[config.mk]
export PLATFORM = ihp-sg13g2
export DESIGN_NAME = jpeg_stream_framer
export DESIGN_NICKNAME = d
export VERILOG_FILES = /design/src/rtl/jpeg_stream_framer.sv
export SDC_FILE = /design/constraint.sdc
export NUM_CORES = 1
export LEC_CHECK = 0
export ABC_AREA = 1
export BUFFER_PORTS_ARGS = -buffer_cell sg13g2_buf_2
export CAP_MARGIN = 20
export CORE_MARGIN = 20
export CORE_UTILIZATION = 48
export CTS_BUF_LIST = sg13g2_buf_16
export DETAILED_ROUTE_END_ITERATION = 12
export PLACE_DENSITY = 0.75
export SLEW_MARGIN = 0
export SYNTH_ARGS = -nofsm -noshare
export SYNTH_HDL_FRONTEND = slang
export SYNTH_SLANG_ARGS = --single-unit
[constraint.sdc]
create_clock -name clock -period 1.1 [get_ports clock]
set_input_delay 0.055 -clock clock [delete_from_list [all_inputs] [get_ports clock]]
set_output_delay 0.055 -clock clock [all_outputs]
set_load 0.005 [all_outputs]
[src/rtl/jpeg_stream_framer.sv]
// JPEG frame sequencer: JFIF header (ROM + spliced quant table), entropy bytes, then EOI (FF D9).
// Latency: header 1 byte per 2 cycles, entropy 1 cycle pass-through; optional 0xFF stuffing via JPEG_FRAMER_BYTE_STUFF_EN.
// Backpressure: a single output register stalls on out_ready=0; entropy input throttled through ent_ready.
module jpeg_stream_framer #(
    parameter int HDR_LEN   = 328,
    parameter int QT_OFFSET = 25,
    parameter int HDR_AW    = 9
) (
    input  logic              clock,
    input  logic              nreset,
    input  logic              frame_start,
    input  logic              frame_end,
    output logic [HDR_AW-1:0] hdr_addr,
    input  logic [7:0]        hdr_data,
    output logic              qt_req,
    input  logic              qt_gnt,
    output logic [5:0]        qt_addr,
    input  logic [7:0]        qt_data,
    input  logic              ent_valid,
    input  logic [7:0]        ent_data,
    output logic              ent_ready,
    output logic              out_valid,
    output logic [7:0]        out_data,
    input  logic              out_ready,
    output logic              busy,
    output logic              frame_drop
);

    typedef enum logic [2:0] {
        S_IDLE,
        S_HDR_FETCH,
        S_HDR_LOAD,
        S_STREAM,
        S_EOI_FF,
        S_EOI_D9,
        S_EOI_DONE
`ifdef JPEG_FRAMER_BYTE_STUFF_EN
        , S_STUFF
`endif
    } state_t;

    localparam logic [HDR_AW-1:0] QT_LO    = HDR_AW'(QT_OFFSET);
    localparam logic [HDR_AW-1:0] QT_HI    = HDR_AW'(QT_OFFSET + 64);
    localparam logic [HDR_AW-1:0] HDR_LAST = HDR_AW'(HDR_LEN - 1);

    state_t            state, state_nxt;
    logic [HDR_AW-1:0] idx, idx_nxt;
    logic              src_qt;
    logic              fresh;
    logic [7:0]        held;
    logic              end_pending;

    logic              can_load;
    logic              in_win;
    logic [7:0]        hdr_byte;
    logic              load_en;
    logic [7:0]        load_byte;
    logic              issue;
    logic              issue_qt;
    logic              clr_end;

    assign can_load   = !out_valid || out_ready;
    assign in_win     = (idx >= QT_LO) && (idx < QT_HI);
    // The read port only shows the fetched byte for one cycle; afterwards the held copy is used.
    assign hdr_byte   = fresh ? (src_qt ? qt_data : hdr_data) : held;
    assign busy       = (state != S_IDLE);
    assign frame_drop = frame_start && (state != S_IDLE);

    always_comb begin
        state_nxt = state;
        idx_nxt   = idx;
        load_en   = 1'b0;
        load_byte = 8'h00;
        issue     = 1'b0;
        issue_qt  = 1'b0;
        clr_end   = 1'b0;
        hdr_addr  = '0;
        qt_req    = 1'b0;
        qt_addr   = 6'd0;
        ent_ready = 1'b0;
        case (state)
            S_IDLE: begin
                if (frame_start) begin
                    state_nxt = S_HDR_FETCH;
                    idx_nxt   = '0;
                end
            end
            S_HDR_FETCH: begin
                if (in_win) begin
                    qt_req  = 1'b1;
                    qt_addr = 6'(idx - QT_LO);
                    if (qt_gnt) begin
                        issue     = 1'b1;
                        issue_qt  = 1'b1;
                        state_nxt = S_HDR_LOAD;
                    end
                end else begin
                    hdr_addr  = idx;
                    issue     = 1'b1;
                    state_nxt = S_HDR_LOAD;
                end
            end
            S_HDR_LOAD: begin
                if (can_load) begin
                    load_en   = 1'b1;
                    load_byte = hdr_byte;
                    if (idx == HDR_LAST) begin
                        state_nxt = S_STREAM;
                    end else begin
                        idx_nxt   = idx + HDR_AW'(1);
                        state_nxt = S_HDR_FETCH;
                    end
                end
            end
            S_STREAM: begin
                if (end_pending) begin
                    if (can_load) state_nxt = S_EOI_FF;
                end else begin
                    ent_ready = can_load;
                    if (ent_valid && can_load) begin
                        load_en   = 1'b1;
                        load_byte = ent_data;
`ifdef JPEG_FRAMER_BYTE_STUFF_EN
                        if (ent_data == 8'hFF) state_nxt = S_STUFF;
`endif
                    end
                end
            end
`ifdef JPEG_FRAMER_BYTE_STUFF_EN
            S_STUFF: begin
                if (can_load) begin
                    load_en   = 1'b1;
                    load_byte = 8'h00;
                    state_nxt = S_STREAM;
                end
            end
`endif
            S_EOI_FF: begin
                if (can_load) begin
                    load_en   = 1'b1;
                    load_byte = 8'hFF;
                    state_nxt = S_EOI_D9;
                end
            end
            S_EOI_D9: begin
                if (can_load) begin
                    load_en   = 1'b1;
                    load_byte = 8'hD9;
                    state_nxt = S_EOI_DONE;
                end
            end
            S_EOI_DONE: begin
                // D9 sits in the output register; the frame closes when it is taken.
                if (out_ready) begin
                    clr_end   = 1'b1;
                    state_nxt = S_IDLE;
                end
            end
            default: state_nxt = S_IDLE;
        endcase
    end

    always_ff @(posedge clock or negedge nreset) begin
        if (!nreset) begin
            state       <= S_IDLE;
            idx         <= '0;
            src_qt      <= 1'b0;
            fresh       <= 1'b0;
            held        <= 8'h00;
            end_pending <= 1'b0;
            out_valid   <= 1'b0;
            out_data    <= 8'h00;
        end else begin
            state <= state_nxt;
            idx   <= idx_nxt;
            if (issue) begin
                src_qt <= issue_qt;
                fresh  <= 1'b1;
            end else if (state == S_HDR_LOAD) begin
                fresh <= 1'b0;
                if (fresh) held <= hdr_byte;
            end
            if (clr_end) begin
                end_pending <= 1'b0;
            end else if (frame_end && (state != S_IDLE)) begin
                end_pending <= 1'b1;
            end
            if (load_en) begin
                out_valid <= 1'b1;
                out_data  <= load_byte;
            end else if (out_ready) begin
                out_valid <= 1'b0;
            end
        end
    end

endmodule

==> metrics.yaml, run 1 <==
synth_area_leaders: "dfrbpq_1 (45%), nand2_1 (11%), o21ai_1 (8.3%)"
avgSynthCellArea_sq_um: 13.4
power_mw: 5.50
layout_min_cycle_time_ps: 1270
syn_area_sq_mm: 0.00348
grt_antenna_before_repair: 0
clock_sinks: 32
die_w_um: 125
ys_ff_latch: 32
drive_gt1_share_pct: 37.5
r2r-start: "idx[1]$_DFFE_PN0P_"
cap_violations: 0
worstSetupEndpointType: "output pin"
drv_fanout: 0
yosysTopAreaCell: "dfrbpq_1"
yosysMostFrequentCell: "nand2_1"
reg2reg_depth: 12
hp-class: "primary input to flop"
fin_nets: 422
drt-total-wl_um: 9280
clkTransAtPathRegs_ps: 20
ctsHoldBuffers: 0
max_slew_margin_pct: 86.8
worstHoldStart: "frame_end"
hold_viol: 0
first_pass_iters: 4
max_freq_mhz: 785
clk_latency_ps: 160
synth_common_cells: "nand2_1 (53), inv_1 (42), dfrbpq_1 (32), o21ai_1 (32), a21oi_1 (21)"
grt_pass1_vias: 2183
grt.total_usage_pct: 7.82
cp_data_required_time_ps: 1040
tapCellCount: 0
finalClockSkew_ps: 3.04
setup_viol: 28
ant_nets: 0
synth_comb_area_leader: "simple AND/OR/NAND/NOR gates"
grt_start_max_net_pins: 9
clock-root-buffer: "buf_16"
overflow: 0
synth_compound_area_share_pct: 17.7
drt_iter0_markers: 168
cts_tree: "done"
p_leak_nw: 148
r2r_setup_slack_ps: -160
synthXorXnorAreaFrac_pct: 0
path_class: "flop to output pin"
final.setup.worst_slack_ps: -174
viasPerCell: 5.66
die-area_sq_mm: 0.0157
rsz0062_at_grt: "true"
ir_drop_uv: 10900
fin_crit_sh_pct: 116
finalNonFillerCells: 389
slew_violations: 0
synth.net_count: 291
startpoint_type: "flop"
synth_cell_type_count: 24
diodes: 0
wl_per_cell_um: 23.9
syn_inst: 260
io_buffer_count: 58
whs_path_depth: 3
yosysWarnings: 1
post-place-ws_ps: -21.6
row_count: 21
htree_levels: 3
io_pins: 59
die-height_um: 125
yosysSeqAreaShare_pct: 45.1
ys.flop_type: "dfrbpq_1"
coreArea_sq_mm: 0.00674
violations: "negative setup slack"
placed_cells: 351
worstPathMaxFanout: 5
drcViolationCount: 0
yosys.area_share.simple_pct: 27.3
synth_top_area_share_pct: 45.1
post-dp-hpwl_um: 6290
grt_pass1_wl_um: 13700
initial_core_util_pct: 51.6
cp.arrival_ps: 1220
gp_congestion: 0.514
numCtsBuffers: 9
status: "complete, but fails checks"
cts_buffer_depth: 2
tightest_slew_ps: 330
vias: 2203
syn_to_final_growth_pct: 46.3
synthMuxAreaShare_pct: 0
critPathLaunch: "idx[1]$_DFFE_PN0P_"
power_density_mw_per_mm2: 1080
[cell usage in the layout (no fill, tap or decap)]
| cell type | n |
|---|---|
| buf_1 | 52 |
| a21oi_1 | 14 |
| inv_2 | 5 |
| nand2b_1 | 2 |
| nor2_2 | 9 |
| buf_8 | 2 |
| buf_4 | 2 |
| nor2b_2 | 1 |
| dfrbpq_1 | 26 |
| nand2_1 | 43 |
| a21o_1 | 1 |
| buf_16 | 9 |
| nand2_2 | 18 |
| nor4_2 | 1 |
| nor3_2 | 11 |
| and3_1 | 1 |
| buf_2 | 71 |
| inv_1 | 36 |
| o21ai_1 | 32 |
| a221oi_1 | 4 |
| dfrbpq_2 | 6 |
| nand3_1 | 13 |
| nand4_1 | 1 |
| a22oi_1 | 6 |
| inv_4 | 3 |
| and2_2 | 1 |
| a21oi_2 | 7 |
| nand3b_1 | 1 |
| nor2_1 | 11 |
[metrics by stage]
step                hold WS [ps]  utilization, %  setup TNS (ps)  cell area [sq um]
floorplan                    152               -               0               3480
global placement             234            62.3           -65.4               4200
detailed placement           247            62.3           -71.7               4200
CTS                         78.0            72.7           -1010               4900
global route                84.4            75.4           -5970               5090
finish                      83.2            75.4           -3240               5090
[kinds of logic after synthesis]
logic type	count (synthesis)
compound gates	64
buf+inv	51
flops	32
simple gates	113
[registers in the layout, summed over array words and instances, names as in the netlist]
signal       cells
held             8
out_valid        1
end_pending      1
fresh            1
idx              9
state            3
src_qt           1
out_data         8
[repair_timing]
item	in CTS	in global routing
gates cloned	0	0
setup buffers	19	10
resized for setup	30	29
endpoints found under the setup margin	22	39
pin swaps	7	11
[report_power, final]
group | total, mW | internal, mW | switching, mW
clock network | 1.59 | 1.18 | 0.409
registers | 2.27 | 2.11 | 0.158
logic | 1.64 | 0.661 | 0.979
[critical path, cell delays in order (launching register included)]
cell	delay, ps
dfrbpq_2	180
nor2_2	80
nand2_2	70
nand3_1	60
buf_4	100
nand2_2	60
nand2_2	30
nor2b_2	130
nand2_2	90
buf_8	100
nor3_2	60
buf_2	90
[metal layers]
layer	GRT usage [%]	routed length (um)	vias to the layer above
Metal2	20.8	5060	977
Metal5	0	0	-
Metal4	0.300	716	0
Metal3	11.4	3500	87
Metal1	-	-	1139
[area by class of cell]
cell class                 instances  area (sq um)
timing repair buffer             127          1100
sequential                        32          1580
fill                             290          1660
multi-input combinational        177          1740
inverter                          44           265
clock buffer                       9           408
[final timing paths]
kind	to
min in group asynchronous	held[0]$_DFFE_PN0P_
worst max register to register	fresh$_DFFE_PN0P_
worst min register to register	held[1]$_DFFE_PN0P_
worst min-delay path	end_pending$_DFFE_PN0P_
worst max-delay path	qt_addr[3]
max in group asynchronous	idx[1]$_DFFE_PN0P_
No activity file was read; power rests on OpenSTA's default activity.
==> inputs of run 2 (changes only) <==
Settings changed: SETUP_SLACK_MARGIN set to 0.02.
==> run 2 against run 1 <==
Effect of this change:
- the flow still finishes with violations (negative setup slack)
- power grew 0.60%
- final area grew 1.0%
- critical path type unchanged
- clock skew shrank 0.78 ps
- non-clock buffer count grew 4
- cell count grew 1.0%
- combinational power is essentially flat
- highest routed layer is now Metal5
- first-iteration DRC count shrank 35%
==> metrics.yaml, run 2 (synthesized netlist as in run 1, its figures left out) <==
status: "complete, but fails checks"  # unchanged
violations: "negative setup slack"  # unchanged
die-area_sq_mm: 0.0157  # unchanged
clk_latency_ps: 160  # about the same
ant_nets: 0  # unchanged
diodes: 0  # unchanged
multiInputGateArea_sq_mm: 0.00174  # about the same
viasPerCell: 5.73  # was 5.66
cp.arrival_ps: 1220  # about the same
max_freq_mhz: 782  # was 785 MHz
startpoint_type: "flop"  # unchanged
worstSetupEndpointType: "output pin"  # unchanged
die_w_um: 125  # unchanged
worstPathMaxFanout: 5  # unchanged
final.setup.worst_slack_ps: -179  # was -174 ps
r2r-start: "idx[1]$_DFFE_PN0P_"  # unchanged
r2r_end: "fresh$_DFFE_PN0P_"  # unchanged
wl_metal4_um: 591  # was 716 um
cap_violations: 0  # unchanged
io_buffer_count: 58  # unchanged
fin_crit_sh_pct: 116  # about the same
syn_to_final_growth_pct: 47.7  # was 46.3%
crit_top_cell: "nand2_2"  # unchanged
min_to: "end_pending$_DFFE_PN0P_"  # unchanged
vias: 2252  # was 2203
grt_antenna_before_repair: 0  # unchanged
power_density_mw_per_mm2: 1080  # about the same
numCtsBuffers: 9  # unchanged
worstHoldStart: "frame_end"  # unchanged
final_common_cell: "buf_2"  # unchanged
drcViolationCount: 0  # unchanged
drt_iter0_markers: 110  # was 168
grt_pass1_vias: 2181  # was 2183
ctsHoldBuffers: 0  # unchanged
grt.total_usage_pct: 7.82  # unchanged
initial_core_util_pct: 51.6  # unchanged
whs_path_depth: 3  # unchanged
seqCellArea_sq_mm: 0.00158  # unchanged
overflow: 0  # unchanged
htree_levels: 3  # unchanged
cp_data_required_time_ps: 1040  # about the same
drt-total-wl_um: 9310  # was 9280 um
cp_cell_sequence: "nor2_2, nand2_2, nand3_1, buf_4, nand2_2, nand2_2, nor2b_2, nand2_2, buf_8, nor3_2, buf_2"  # unchanged
hp-class: "primary input to flop"  # unchanged
path_class: "flop to output pin"  # unchanged
drv_fanout: 0  # unchanged
metal3_length_um: 3560  # was 3500 um
regMostFlops: "idx"  # unchanged
drive_gt1_share_pct: 37.7  # was 37.5%
tns_ps: -3580  # was -3240 ps
clock_sinks: 32  # unchanged
layout_min_cycle_time_ps: 1280  # was 1270 ps
top_layer: "Metal5"  # was Metal4
first_pass_iters: 4  # unchanged
r2r_setup_slack_ps: -170  # was -160 ps
clock-root-buffer: "buf_16"  # unchanged
power_mw: 5.53  # was 5.50 mW
tapCellCount: 0  # unchanged
coreArea_sq_mm: 0.00674  # unchanged
tightest_slew_ps: 438  # was 330 ps
hold_viol: 0  # unchanged
whs_ps: 83.2  # about the same
fill_cells: 281  # was 290
routedLengthmetal2_um: 5160  # was 5060 um
largest_reg_flops: 9  # unchanged
final_cell_mix: "buf_2 (71), buf_1 (55), nand2_1 (43), inv_1 (36), o21ai_1 (32)"  # was buf_2 (71), buf_1 (52), nand2_1 (43), inv_1 (36), o21ai_1 (32)
critPathBufInv: 3  # unchanged
fin_nets: 426  # was 422
rsz0062_at_grt: "true"  # unchanged
io_pins: 59  # unchanged
p_leak_nw: 146  # was 148 nW
grt_start_max_net_pins: 9  # unchanged
finalClockSkew_ps: 2.26  # was 3.04 ps
max_slew_margin_pct: 82.5  # was 86.8%
post-dp-hpwl_um: 6290  # unchanged
cts_tree: "done"  # unchanged
slew_violations: 0  # unchanged
reg2reg_depth: 12  # unchanged
crit_path_max_incr_delay_ps: 180  # about the same
row_count: 21  # unchanged
cts_buffer_depth: 2  # unchanged
ir_drop_uv: 9780  # was 10900 uV
critPathSlowestCell: "dfrbpq_2"  # unchanged
grt_pass1_wl_um: 13700  # unchanged
reg_top3: "idx: 9 flops, held: 8 flops, out_data: 8 flops"  # unchanged
setup_viol: 28  # unchanged
wl_per_cell_um: 23.7  # was 23.9 um
die-height_um: 125  # unchanged
cp_top_family: "simple AND/OR/NAND/NOR gates"  # unchanged
gp_congestion: 0.514  # unchanged
clkTransAtPathRegs_ps: 20  # about the same
## run 2: what timing repair did
item / 4_1_cts / 5_1_grt
resized for setup: 30 / 31
setup buffers: 19 / 14
hold endpoints to repair: 0 / 0
pin swaps: 7 / 12
setup endpoints to repair: 29 / 40
cloned: 0 / 0
## run 2: how the worst max path moves through the flow
stage,start,endpoint,cells past startpoint
after floorplan,idx[0]$_DFFE_PN0P_,state[0]$_DFFE_PN0P_,11
after global placement,idx[2]$_DFFE_PN0P_,state[2]$_DFFE_PN0P_,10
after detailed placement,idx[2]$_DFFE_PN0P_,state[2]$_DFFE_PN0P_,10
after CTS,idx[0]$_DFFE_PN0P_,qt_addr[3],10
after global routing,idx[0]$_DFFE_PN0P_,idx[0]$_DFFE_PN0P_,10
final,idx[1]$_DFFE_PN0P_,qt_addr[3],11
## run 2: worst reg2reg max path, stage delays in order (launching register included)
cell      delay [ps]
dfrbpq_2         180
nor2_2            80
nand2_2           70
nand3_1           60
buf_4            100
nand2_2           60
nand2_2           30
nor2b_2          130
buf_2            110
buf_1             70
buf_2             70
a21oi_2           60
a21o_1           120
## run 2: layer usage
metal,GRT usage (%),vias up
Metal3,11.4,94
Metal4,0.300,2
Metal1,-,1145
Metal2,20.8,1011
Metal5,0,-
## run 2: power breakdown
group / total, mW / internal [mW] / switching, mW
registers: 2.27 / 2.11 / 0.159
clock network: 1.60 / 1.18 / 0.413
logic: 1.67 / 0.681 / 0.988
total: 5.53 / 3.97 / 1.56
## run 2: layout make-up
class | count | share of cell area [%]
repair buffers | 131 | 22.2
multi-input cells | 177 | 33.9
inverters | 44 | 5.16
flip-flops and latches | 32 | 30.7
clock buffers | 9 | 7.94
## run 2: stage by stage
step                instances  utilization [%]  cell area [sq um]  setup WS [ps]
floorplan                 260                -               3480           41.2
global placement          351             62.3               4200          -26.0
detailed placement        351             62.3               4200          -21.6
CTS                       379             72.7               4900          -72.7
global route              393             76.2               5140           -242
finish                    393             76.2               5140           -179
